--- config.mk ---
export PLATFORM = ihp-sg13g2
export DESIGN_NAME = afifo_wr_arb_flat
export DESIGN_NICKNAME = d
export VERILOG_FILES = /design/src/rtl/afifo_wr_arb_if.sv /design/src/rtl/afifo_wr_arb.sv /design/src/flat_wrapper.sv
export SDC_FILE = /design/constraint.sdc
export NUM_CORES = 1
export LEC_CHECK = 0
export ABC_AREA = 1
export BUFFER_PORTS_ARGS = -buffer_cell sg13g2_buf_4
export CAP_MARGIN = 15
export CORE_MARGIN = 22
export CORE_UTILIZATION = 40
export DETAILED_ROUTE_END_ITERATION = 6
export PLACE_DENSITY_LB_ADDON = 0.12
export SLEW_MARGIN = 20
export SYNTH_ARGS = -nofsm -noshare
export SYNTH_HDL_FRONTEND = slang
export SYNTH_SLANG_ARGS = --single-unit
--- constraint.sdc ---
create_clock -name wclk -period 2.24 [get_ports wclk]
set_input_delay 0.224 -clock wclk [delete_from_list [all_inputs] [get_ports wclk]]
set_output_delay 0.224 -clock wclk [all_outputs]
set_load 0.02 [all_outputs]
--- src/rtl/afifo_wr_arb_if.sv ---
// Producer-side bus of afifo_wr_arb: per-requester request/data/last/ack plus the afifo write port.
// master = producers and afifo (drive requests and wfull), slave = the arbiter.
interface afifo_wr_arb_if #(
  parameter int N     = 4,
  parameter int WIDTH = 8
);
  logic [N-1:0]       req;
  logic [N*WIDTH-1:0] reqdata;
  logic [N-1:0]       reqlast;
  logic [N-1:0]       ack;
  logic [WIDTH-1:0]   wdata;
  logic               wstore;
  logic               wfull;

  modport master (
    output req, reqdata, reqlast, wfull,
    input  ack, wdata, wstore
  );

  modport slave (
    input  req, reqdata, reqlast, wfull,
    output ack, wdata, wstore
  );
endinterface

--- src/rtl/afifo_wr_arb.sv ---
// Round-robin, burst-granular arbiter for one afifo write port (wclk domain).
// Define AFIFO_ARB_HDR_EN to prefix every burst with a header word carrying the owner index.
module afifo_wr_arb #(
  parameter int N        = 4,
  parameter int WIDTH    = 8,
  parameter int IW       = 2,
  parameter int MAXBURST = 16
) (
  input  logic          wclk,
  input  logic          wreset,
  afifo_wr_arb_if.slave bus,
  output logic          busy,
  output logic [IW-1:0] owner
);
  localparam int CW = $clog2(MAXBURST) + 1;

`ifdef AFIFO_ARB_HDR_EN
  typedef enum logic [1:0] {IDLE, HDR, BURST} state_t;
`else
  typedef enum logic [1:0] {IDLE, BURST} state_t;
`endif

  state_t         state_q, state_d;
  logic [IW-1:0]  owner_q, owner_d;
  logic [IW-1:0]  ptr_q, ptr_d;
  logic [CW-1:0]  cnt_q, cnt_d;
  logic [IW-1:0]  grant_idx;
  logic           grant_found;
  logic           owner_req, owner_last, burst_end;
  logic           wstore_c;
  logic [N-1:0]   ack_c;
  logic [WIDTH-1:0] wdata_c;

  // Scan starts just after the last holder, so the previous owner has lowest priority.
  always_comb begin
    grant_found = 1'b0;
    grant_idx   = '0;
    for (int k = 1; k <= N; k++) begin
      if (!grant_found && bus.req[(int'(ptr_q) + k) % N]) begin
        grant_found = 1'b1;
        grant_idx   = IW'((int'(ptr_q) + k) % N);
      end
    end
  end

  assign owner_req  = bus.req[owner_q];
  assign owner_last = bus.reqlast[owner_q];
  assign burst_end  = owner_last || (cnt_q == CW'(MAXBURST - 1));

  always_comb begin
    state_d  = state_q;
    owner_d  = owner_q;
    ptr_d    = ptr_q;
    cnt_d    = cnt_q;
    wstore_c = 1'b0;
    ack_c    = '0;
    wdata_c  = bus.reqdata[owner_q*WIDTH +: WIDTH];
    case (state_q)
      IDLE: begin
        if (grant_found) begin
          owner_d = grant_idx;
          cnt_d   = '0;
`ifdef AFIFO_ARB_HDR_EN
          state_d = HDR;
`else
          state_d = BURST;
`endif
        end
      end
`ifdef AFIFO_ARB_HDR_EN
      HDR: begin
        wdata_c  = WIDTH'(owner_q);
        wstore_c = ~bus.wfull;
        if (!bus.wfull) state_d = BURST;
      end
`endif
      BURST: begin
        // A stalled or absent owner simply holds the grant; nothing advances without a store.
        wstore_c = owner_req & ~bus.wfull;
        if (wstore_c) begin
          ack_c = N'(1) << owner_q;
          cnt_d = cnt_q + CW'(1);
          if (burst_end) begin
            state_d = IDLE;
            ptr_d   = owner_q;
            cnt_d   = '0;
          end
        end
      end
      default: state_d = IDLE;
    endcase
  end

  always_ff @(posedge wclk) begin
    if (wreset) begin
      state_q <= IDLE;
      owner_q <= '0;
      ptr_q   <= IW'(N - 1);
      cnt_q   <= '0;
    end else begin
      state_q <= state_d;
      owner_q <= owner_d;
      ptr_q   <= ptr_d;
      cnt_q   <= cnt_d;
    end
  end

  assign bus.wstore = wstore_c;
  assign bus.ack    = ack_c;
  assign bus.wdata  = wdata_c;
  assign busy       = (state_q != IDLE);
  assign owner      = owner_q;
endmodule

--- src/flat_wrapper.sv ---
// flat-port wrapper written by rule: the top's interface ports become plain ports
module afifo_wr_arb_flat 
#(
  parameter int N        = 4,
  parameter int WIDTH    = 8,
  parameter int IW       = 2,
  parameter int MAXBURST = 16
)
  (wclk, wreset, busy, owner, bus_req, bus_reqdata, bus_reqlast, bus_wfull, bus_ack, bus_wdata, bus_wstore);
  afifo_wr_arb_if #(.N(N), .WIDTH(WIDTH)) bus_i ();
  input  logic wclk;
  input  logic wreset;
  output logic busy;
  output logic [IW-1:0] owner;
  input wire logic [$bits(bus_i.req)-1:0] bus_req;
  input wire logic [$bits(bus_i.reqdata)-1:0] bus_reqdata;
  input wire logic [$bits(bus_i.reqlast)-1:0] bus_reqlast;
  input wire logic [$bits(bus_i.wfull)-1:0] bus_wfull;
  output wire logic [$bits(bus_i.ack)-1:0] bus_ack;
  output wire logic [$bits(bus_i.wdata)-1:0] bus_wdata;
  output wire logic [$bits(bus_i.wstore)-1:0] bus_wstore;
  assign bus_i.req = bus_req;
  assign bus_i.reqdata = bus_reqdata;
  assign bus_i.reqlast = bus_reqlast;
  assign bus_i.wfull = bus_wfull;
  assign bus_ack = bus_i.ack;
  assign bus_wdata = bus_i.wdata;
  assign bus_wstore = bus_i.wstore;
  afifo_wr_arb #(.N(N), .WIDTH(WIDTH), .IW(IW), .MAXBURST(MAXBURST)) u_core (.wclk(wclk), .wreset(wreset), .bus(bus_i), .busy(busy), .owner(owner));
endmodule
# ---- Yosys cells after proc, flatten, opt, wreduce, memory -nomap -nowiden
# Cells that the tools add are included.
dict set report totals {
  inputBits 43
  out_inout_bits 16
  register_bits 11
}
dict set report classes {
  magnitude_cmp 5
  n_reduce_logical 18
  muxes 35
  bitwise_logic 6
  n_eq_ne 5
  n_shift 2
  n_addsub 5
}
# cell count
set op_table {}
lappend op_table {{$shiftx A32 B6 Y8} 1}
lappend op_table {{$lt A3 B4 Y1 const B} 4}
lappend op_table {{$mux W1} 15}
lappend op_table {{$mux W5} 3}
lappend op_table {{$mux W2} 7}
lappend op_table {{$bmux W1 S2} 6}
lappend op_table {{$pmux W5 S2} 1}
lappend op_table {{$reduce_and A3 Y1} 3}
lappend op_table {{$mux W4} 2}
lappend op_table {{$reduce_or A2 Y1} 4}
lappend op_table {{$ne A2 B1 Y1 const B} 3}
lappend op_table {{$add A5 B1 Y5 const B} 1}
lappend op_table {{$eq A5 B4 Y1 const B} 1}
lappend op_table {{$add A2 B1 Y2 const B} 2}
lappend op_table {{$add A2 B2 Y2 const B} 2}
lappend op_table {{$and A1 B1 Y1 const A} 4}
lappend op_table {{$pmux W2 S2} 1}
lappend op_table {{$reduce_bool A2 Y1} 2}
lappend op_table {{$shl A1 B2 Y4 const A} 1}
lappend op_table {{$logic_and A1 B1 Y1} 3}
lappend op_table {{$logic_not A1 Y1} 3}
lappend op_table {{$lt A2 B3 Y1 const B} 1}
lappend op_table {{$eq A2 B1 Y1 const B} 1}
lappend op_table {{$logic_not A2 Y1} 1}
lappend op_table {{4 further kinds} 4}

# ---- Depth between registers and ports, before layout
# Gate-level depths: netlist (run 1).
dict set report depth {
  depth_word 18
  ltp_mapped 11
}

# ---- Least setup slack after synthesis (run 1)
# OpenSTA, ideal clock, no wires.
dict set report synth_timing {
  kind {register to output}
  start {register u_core.owner_q[1] (netlist: u_core.owner[1])}
  end {output port bus_ack[0]}
  t_required_ns 2.016
  t_arrival_ns 0.972
  path_buffers 0
  path_slack_ns 1.044
  stages_incl_launch_ff 9
  cell_sequence {dfrbpq_1 nand2_2 inv_4 nand2_1 nand2_1 nor2_1 nor2b_2 inv_2 nor2b_1}
}
dict set report synth_via {
  elab_chain_len 5
}
# item line
set synth_rtl {}
lappend synth_rtl {{start, declared} afifo_wr_arb.sv:24} ;# logic [IW-1:0] owner_q, owner_d;
lappend synth_rtl {{start signal, assigned} afifo_wr_arb.sv:102} ;# owner_q <= owner_d;
lappend synth_rtl {{$bmux W1 S2} afifo_wr_arb.sv:46} ;# assign owner_req = bus.req[owner_q];
lappend synth_rtl {{$mux W1 (implied by the code)} afifo_wr_arb.sv:46}
lappend synth_rtl {{$and A1 B1 Y1} afifo_wr_arb.sv:79} ;# wstore_c = owner_req & ~bus.wfull;
lappend synth_rtl {{$mux W4 (*)} afifo_wr_arb.sv:80} ;# if (wstore_c) begin
lappend synth_rtl {{$mux W4 (*)} afifo_wr_arb.sv:58} ;# case (state_q)
lappend synth_rtl {{end, declared} flat_wrapper.sv:19} ;# output wire logic [$bits(bus_i.ack)-1:0] bus_ack;
# Mark *: on every way between the ends. The rest lies on a longest branch, timed or not. The select of a mux whose other input is x is not followed.

# ---- Final worst setup path (run 1)
dict set report layout_timing {
  start {register u_core.owner_q[0] (netlist: u_core.owner[0])}
  end {output port bus_ack[3]}
}
# The elaborated chain is that of the path after synthesis.

==> results of run 1 <==
flip-flops by register name, indices dropped and copies added, names as in the netlist:
register        flops
u_core.cnt_q        5
u_core.state_q      1
u_core.ptr_q        2
u_core.owner        2
worst max-delay path, cell delays in order (launching register included):
cell and delay, ns:
dfrbpq_1 0.29, inv_2 0.06, nor2_2 0.12, nand2_1 0.07, nand2_1 0.05, nor2_1 0.04, nor2b_2 0.13, inv_2 0.08
nor2_1 0.07, buf_4 0.12
cell type report:
class	count	area [µm²]
fillers	285	1860
tie cells	10	72.6
multi-input cells	143	1240
flip-flops and latches	10	490
inverters	16	107
clock buffers	3	27.2
repair buffers	63	878
worst max path at each step:
stage / startpoint / to / slack [ns] / cells past startpoint
after floorplan: u_core.owner[1] / bus_ack[0] / 1.04 / 8
after global placement: u_core.owner[0] / bus_ack[0] / 0.99 / 9
after detailed placement: u_core.ptr_q[0] / u_core.cnt_q[2] / 0.98 / 12
after CTS: u_core.owner[0] / bus_ack[2] / 0.79 / 9
after global routing: u_core.owner[0] / bus_ack[2] / 0.69 / 9
final: u_core.owner[0] / bus_ack[3] / 0.81 / 9
cells in the mapped netlist (3+ instances only):
master / count / share of area
a21oi_1: 4 / 0.019
a22oi_1: 14 / 0.080
dfrbpq_1: 10 / 0.26
inv_1: 11 / 0.032
inv_4: 3 / 0.017
nand2_1: 58 / 0.22
nand2_2: 7 / 0.040
nand2b_1: 3 / 0.014
nand3_1: 6 / 0.029
nor2_1: 21 / 0.081
nor2_2: 8 / 0.046
nor2b_1: 4 / 0.019
nor3_1: 6 / 0.029
o21ai_1: 5 / 0.024
cell usage in the layout, fill, tap and decap left out, drive strengths merged:
master and count:
nand2b 3, a21oi 4, nand3 6, xor2 2, nand4 2, tiehi 10
nand2 65, nor3 6, inv 16, xnor2 2, nor2b 5, dfrbpq 10
a22oi 14, buf 66, nor2 29, o21ai 5
power by group:
group          total [mW]  internal, mW  switching [mW]
Sequential          0.258         0.247          0.0119
Combinational       0.247         0.119           0.128
Clock              0.0639        0.0267          0.0371
kinds of logic (layout without fill, tap and decap cells):
group	count (synthesis)	count (layout)	share of synthesized area
AO/OA/AOI/OAI	23	23	0.123
XOR/XNOR	4	4	0.0307
AND/OR/NAND/NOR	116	116	0.499
other	1	10	0.00384
flip-flops	10	10	0.259
buffers and inverters	19	82	0.0844
metrics by stage:
stage           util  total power, mW  hold slack [ns]  cell area, µm²
2_1_floorplan      -            0.396            0.256            1960
3_3_place_gp   0.596            0.509            0.279            2780
3_5_place_dp   0.596            0.510            0.276            2780
4_1_cts        0.602            0.572            0.207            2810
5_1_grt        0.602            0.600            0.206            2810
6_report       0.602            0.569            0.210            2810
per-layer routing:
| layer | vias up | global-route usage |
|---|---|---|
| Metal5 | - | 0 |
| Metal4 | 0 | 0 |
| Metal3 | 17 | 0.0974 |
| Metal2 | 550 | 0.137 |
| Metal1 | 698 | - |
==> impl_metrics.ini, run 1 <==
[status]
outcome = finished, final reports clean

[synthesis]
yosys_warnings = 1
synthDistinctLibCells = 22
syn_area_per_cell_um2 = 10.9
synth-seq-cells = 10
synth-seq-area-share = 0.259
synth_flop_cell = dfrbpq_1
syn_inst = 173
syn_area_um2 = 1890

[sta]
worst_slack_ns = 0.812
worstMarginPinSlew_ns = 0.181
hold_viol_final = 0
relSlewSlack = 0.928
finalCriticalPeriod_ns = 1.43
drv_slew = 0
setup_violations = 0
rsz0062_at_grt = no
tns_ns = 0
skew_ns = 0.000626
min_period_over_period = 0.638
max_freq_mhz = 700
drv_fanout = 0

[critical_path]
critPathLaunchType = flip-flop
rr_worst_depth = 12
critPathKind = reg -> out
ff2ff_setup_slack_ns = 0.97
r2r_end = u_core.cnt_q[2]
arrival_ns = 1.20
crit_required_ns = 2.02
cp-end-kind = primary output
crit_fanout = 7
r2r_start = u_core.ptr_q[0]

[die]
num_rows = 18
die_h_um = 113
core-area_um2 = 4670
dieArea_um2 = 12700
taps = 0
io_pins = 59
start_util = 0.405
die_w_um = 113

[clock_network]
cts_root_buffer = buf_2
clk_path_buf_depth = 2
cts_hold_buf = 0
cts_max_level = 1
path_clk_slew_ns = 0.06
cts_sinks = 10
cts_tree = built
cts-buffers-inserted = 3
clkLatencyLatePin_ns = 0.16
ctsResizeCount = 0
cts_setup_buffers = 0

[hold_path]
hold_depth = 2
hold_start = wreset
hp-class = in -> reg
worstHoldEndpoint = u_core.cnt_q[3]

[drt]
dr.pass1.iters = 4
wl_metal3_um = 2710
drt.antenna.violating_nets = 0
wl_metal4_um = 60
wl_per_cell_um = 21.3
viasPerCell = 5.16
drtIter0Drc = 38
topRoutingLayerUsed = Metal4
wl_metal2_um = 2460
num_vias = 1265
drc = 0
wl_um = 5220

[power_and_ir_drop]
p_per_area_nw_per_um2 = 203
p_leak_nw = 133
ir_drop_v = 0.00236

[layout]
n_antenna_cell = 0
drive_gt1_frac = 0.335
syn_to_final_growth_pct = 48.5
nNetsFinal = 290
instances_no_fill = 245

[global_routing]
overflow = 0
grt_pass1_vias = 1320
grt_max_degree = 9
antenna_found_initial = 0
grt_pass1_wl_um = 8130
gr-usage-all-layers = 0.0573

[placement]
place_ws_ns = 0.979
place.gp.congestion = 0.578
portBuffers = 58
dp_cells = 242
dp_hpwl_um = 4680

[job]
maxCapViolCount = 0
Power figures use the tool's default switching activity.
==> run 2: changes to the inputs <==
ABC_AREA = 0   (was 1)
clock period = 1.3 ns   (was 2.24 ns; I/O delays follow)
==> run 2 against run 1 <==
Power up 43%. Worst hold slack got worse by 0.098 ns. Cell count shrank 31%. Sequential power up 66%. Die area fell by 10%. Synthesized cell count shrank 44%. Clock skew increased by 0.0065 ns. Register-to-register slack worse by 0.77 ns. Critical path depth decreased by 3. Critical endpoint is now bus_ack[2]. Highest routed layer unchanged.
==> impl_metrics.ini, run 2 <==
[sta]
worst_slack_ns = 0.134
finalCriticalPeriod_ns = 1.17
drv_fanout = 0
tns_ns = 0
worstMarginPinSlew_ns = 0.234
min_period_over_period = 0.897
hold_viol_final = 0
max_freq_mhz = 858
whs_ns = 0.112
drv_slew = 0
skew_ns = 0.00712
relSlewSlack = 0.907
setup_violations = 0
rsz0062_at_grt = no

[clock_network]
path_clk_slew_ns = 0.06
cts_tree = built
clkLatencyLatePin_ns = 0.16
cts_hold_buf = 0
cts-buffers-inserted = 3
clk_path_buf_depth = 2
cts_root_buffer = buf_2
cts_sinks = 10
cts_max_level = 1

[drt]
drc = 0
viasPerCell = 5.29
dr.pass1.iters = 4
drt.antenna.violating_nets = 0
drtIter0Drc = 35
num_vias = 888
wl_um = 4550
wl_per_cell_um = 27.1

[die]
die_h_um = 107
num_rows = 16
taps = 0
io_pins = 59
core-area_um2 = 3800
dieArea_um2 = 11400
die_w_um = 107
start_util = 0.417

[global_routing]
grt_pass1_vias = 915
gr-usage-all-layers = 0.0565
overflow = 0
grt_pass1_wl_um = 6730
antenna_found_initial = 0
grt_max_degree = 9

[synthesis]
synth_comb_area_leader = simple AND/OR/NAND/NOR gates
synth-seq-area-share = 0.309
yosysTopAreaCell = dfrbpq_1
yosys-mux-area-fraction = 0.239
netlist_top_cells_count = dfrbpq_1, nor2_1, a21oi_1, mux4_1
yosys_warnings = 1
yosysTopAreaCellShare = 0.309
synthXorXnorAreaFrac = 0
synth_flop_cell = dfrbpq_1
synth_compound_area_frac = 0.0915
synth-seq-cells = 10
syn_area_um2 = 1590
syn_inst = 97
syn_area_per_cell_um2 = 16.3
yosys.area_share.simple = 0.263
synthDistinctLibCells = 26
synthTopCellsByArea = dfrbpq_1, mux4_1, a21oi_1, nand3_1, nor2_1

[hold_path]
hold_start = wreset
worstHoldEndpoint = u_core.state_q[0]
hp-class = in -> reg
hold_depth = 2

[critical_path]
r2r_end = u_core.ptr_q[1]
critPathSlowestCell = dfrbpq_2
cpPeakStageDelay_ns = 0.24
crit_family = buffers and inverters
cp-end-kind = primary output
critPathLaunchType = flip-flop
crit_required_ns = 1.17
rr_worst_depth = 5
ff2ff_setup_slack_ns = 0.20
worstPathBufferInverterCount = 5
critPathKind = reg -> out
crit_fanout = 8
critical_path.most_common_cell = buf_1
path_cells = buf_1 > buf_8 > buf_1 > inv_1 > nor2_1 > buf_4
arrival_ns = 1.04
r2r_start = u_core.owner[1]

[status]
outcome = finished, final reports clean

[layout]
instances_no_fill = 168
largest_reg_flops = 5
regMostFlops = u_core.cnt_q
drive_gt1_frac = 0.399
final_cell_mix = buf_4, nor2_1, tiehi
n_antenna_cell = 0
syn_to_final_growth_pct = 57.2
nNetsFinal = 213
ff_latch_area_um2 = 492
multiInputGateArea_um2 = 942
final_common_cell = buf_4
fin_area_um2 = 2490
nFillCells = 194

[job]
maxCapViolCount = 0

[placement]
place.gp.congestion = 0.565
place_ws_ns = 0.139
dp_hpwl_um = 4040
placed_area_um2 = 2430
dp_cells = 163
portBuffers = 58

[power_and_ir_drop]
ir_drop_v = 0.00357
p_per_area_nw_per_um2 = 327
p_leak_nw = 102
## run 2: cell count changes after synthesis, moves of 6 or more
cell,delta
mux4_1,+9
nor2_2,-8
a22oi_1,-14
nand2_2,-6
nand2_1,-56
nor2_1,-11
## run 2: how the worst max path moves through the flow
stage,from,end,slack [ns],cells after the start
finish,u_core.owner[1],bus_ack[2],0.13,6
detailed placement,u_core.owner[1],u_core.ptr_q[1],0.14,5
global route,u_core.owner[1],bus_wstore,0.04,4
floorplan,u_core.owner[1],u_core.cnt_q[4],0.15,7
CTS,u_core.owner[1],bus_ack[2],0.01,6
global placement,u_core.owner[1],bus_ack[3],0.19,6
## run 2: where the power goes
group	total [mW]	internal (mW)	switching [mW]
Combinational	0.275	0.169	0.106
Sequential	0.429	0.419	0.0100
Clock	0.111	0.0460	0.0650
## run 2: routing by layer
layer | vias up | track usage | part of all wire | routed length (µm)
Metal1 | 497 | - | - | -
Metal2 | 384 | 0.148 | 0.55 | 2490
Metal3 | 7 | 0.0862 | 0.45 | 2040
Metal4 | 0 | 0 | 0.0046 | 21
Metal5 | - | 0 | 0 | 0
## run 2: layout make-up
type	count	share of cell area
clock buffers	3	0.0109
inverters	8	0.0175
multi-input cells	72	0.378
flip-flops and latches	10	0.197
tie cells	10	0.0291
repair buffers	65	0.368
## run 2: cell families (layout without fill, tap and decap cells)
logic type,Yosys count,count (layout)
compound gates,16,16
buf+inv,14,76
flops,10,10
mux,11,11
other cells,1,10
simple gates,45,45
## run 2: through the flow
| stage | utilization | power, mW |
|---|---|---|
| 2_1_floorplan | - | 0.575 |
| 3_3_place_gp | 0.638 | 0.703 |
| 3_5_place_dp | 0.638 | 0.709 |
| 4_1_cts | 0.647 | 0.818 |
| 5_1_grt | 0.656 | 0.848 |
| 6_report | 0.656 | 0.815 |
## run 2: timing repair
action,CTS,global route
gates cloned,0,0
gates resized for setup,1,2
setup buffers,0,2
endpoints found under the setup margin,9,13
## run 2: worst register-to-register path: stages (launching register included)
cell and delay (ns):
dfrbpq_2 0.23, mux2_1 0.14, nand3b_1 0.22, a21oi_1 0.22, a21oi_1 0.11, o21ai_1 0.05
==> run 3: changes to the inputs <==
RECOVER_POWER = 25   (was unset)
==> run 3 against run 2 <==
Non-clock buffer count unchanged. Combinational power fell by 1%. Clock skew decreased by 0.00062 ns. Maximum frequency decreased by 0.42%. Sequential cell count stayed put. Core utilization shrank 0.57 points. Worst hold slack lost 0.00060 ns.
==> impl_metrics.ini, run 3 (synthesis results as in run 2) <==
[status]
outcome = finished, final reports clean

[clock_network]
cts_sinks = 10
cts_tree = built
clkLatencyLatePin_ns = 0.16
cts_hold_buf = 0
cts-buffers-inserted = 3
cts_root_buffer = buf_2
cts_max_level = 1
path_clk_slew_ns = 0.06
clk_path_buf_depth = 2

[layout]
drive_gt1_frac = 0.381
fin_area_um2 = 2470
nNetsFinal = 213
syn_to_final_growth_pct = 55.8
largest_reg_flops = 5
regMostFlops = u_core.cnt_q
n_antenna_cell = 0
final_util = 0.650
final_common_cell = buf_4
final_cell_mix = buf_4, nor2_1, tiehi

[drt]
wl_per_cell_um = 27.1
num_vias = 893
dr.pass1.iters = 5
drt.antenna.violating_nets = 0
viasPerCell = 5.32
drc = 0
wl_um = 4560
drtIter0Drc = 44

[sta]
setup_violations = 0
tns_ns = 0
drv_fanout = 0
max_freq_mhz = 854
skew_ns = 0.00650
finalCriticalPeriod_ns = 1.17
hold_viol_final = 0
rsz0062_at_grt = no
relSlewSlack = 0.906
worstMarginPinSlew_ns = 0.235
drv_slew = 0
min_period_over_period = 0.900

[critical_path]
critPathLaunchType = flip-flop
crit_required_ns = 1.17
critPathKind = reg -> out
crit_fanout = 8
arrival_ns = 1.04
r2r_start = u_core.owner[1]
ff2ff_setup_slack_ns = 0.19
cp-end-kind = primary output
r2r_end = u_core.ptr_q[1]
rr_worst_depth = 5

[power_and_ir_drop]
ir_drop_v = 0.00357
p_per_area_nw_per_um2 = 328
fin_total_pwr_uw = 810
p_leak_nw = 103

[hold_path]
hold_depth = 2
hp-class = in -> reg
hold_start = wreset
worstHoldEndpoint = u_core.cnt_q[0]

[die]
io_pins = 59
dieArea_um2 = 11400
die_h_um = 107
core-area_um2 = 3800
taps = 0
die_w_um = 107
num_rows = 16
start_util = 0.417

[global_routing]
gr-usage-all-layers = 0.0565
antenna_found_initial = 0
grt_pass1_vias = 915
grt_max_degree = 9
overflow = 0
grt_pass1_wl_um = 6730

[placement]
placed_area_um2 = 2430
place.gp.congestion = 0.565
portBuffers = 58
dp_hpwl_um = 4040

[job]
maxCapViolCount = 0
[run 3: cell types whose count changed in the layout (fill, tap and decap cells not counted)]
cell	previous run	this run
buf_1	5	8
buf_4	59	56
[run 3: area by class of cell]
type / instances / area [µm²]
Clock buffer: 3 / 27.2
Inverter: 8 / 43.5
Tie cell: 10 / 72.6
Multi-Input combinational cell: 72 / 942
Timing Repair Buffer: 65 / 894
Fill cell: 197 / 1330
Sequential cell: 10 / 492
[run 3: per-stage QoR]
step | hold WS, ns | instances | setup slack (ns)
floorplan | 0.183 | 106 | 0.153
global placement | 0.274 | 163 | 0.192
detailed placement | 0.273 | 163 | 0.139
CTS | 0.108 | 166 | 0.0137
global route | 0.104 | 168 | 0.0374
finish | 0.112 | 168 | 0.130
[run 3: where the power goes]
part           total [mW]  internal [mW]  switching (mW)
registers           0.429          0.419          0.0100
logic               0.271          0.164           0.107
clock network       0.111         0.0460          0.0649
[run 3: how the worst max path moves through the flow]
stage | from | to | slack (ns) | cells past startpoint
2_1_floorplan | u_core.owner[1] | u_core.cnt_q[4] | 0.15 | 7
3_3_place_gp | u_core.owner[1] | bus_ack[3] | 0.19 | 6
3_5_place_dp | u_core.owner[1] | u_core.ptr_q[1] | 0.14 | 5
4_1_cts | u_core.owner[1] | bus_ack[2] | 0.01 | 6
5_1_grt | u_core.owner[1] | bus_wstore | 0.04 | 4
6_report | u_core.owner[1] | bus_ack[2] | 0.13 | 6
[run 3: worst max-delay path: stages, from the launching register on]
cell,delay (ns)
dfrbpq_2,0.24
buf_1,0.15
buf_8,0.13
buf_1,0.09
inv_1,0.04
nor2_1,0.08
buf_4,0.13
[run 3: timing repair]
item,CTS,global route
setup endpoints to repair,9,13
setup buffers,0,2
gates resized for setup,1,2
[run 3: layer usage]
layer,vias up,track usage,wire [µm]
Metal3,11,0.0862,2040
Metal4,0,0,36
Metal2,385,0.148,2480
Metal5,-,0,0
Metal1,497,-,-
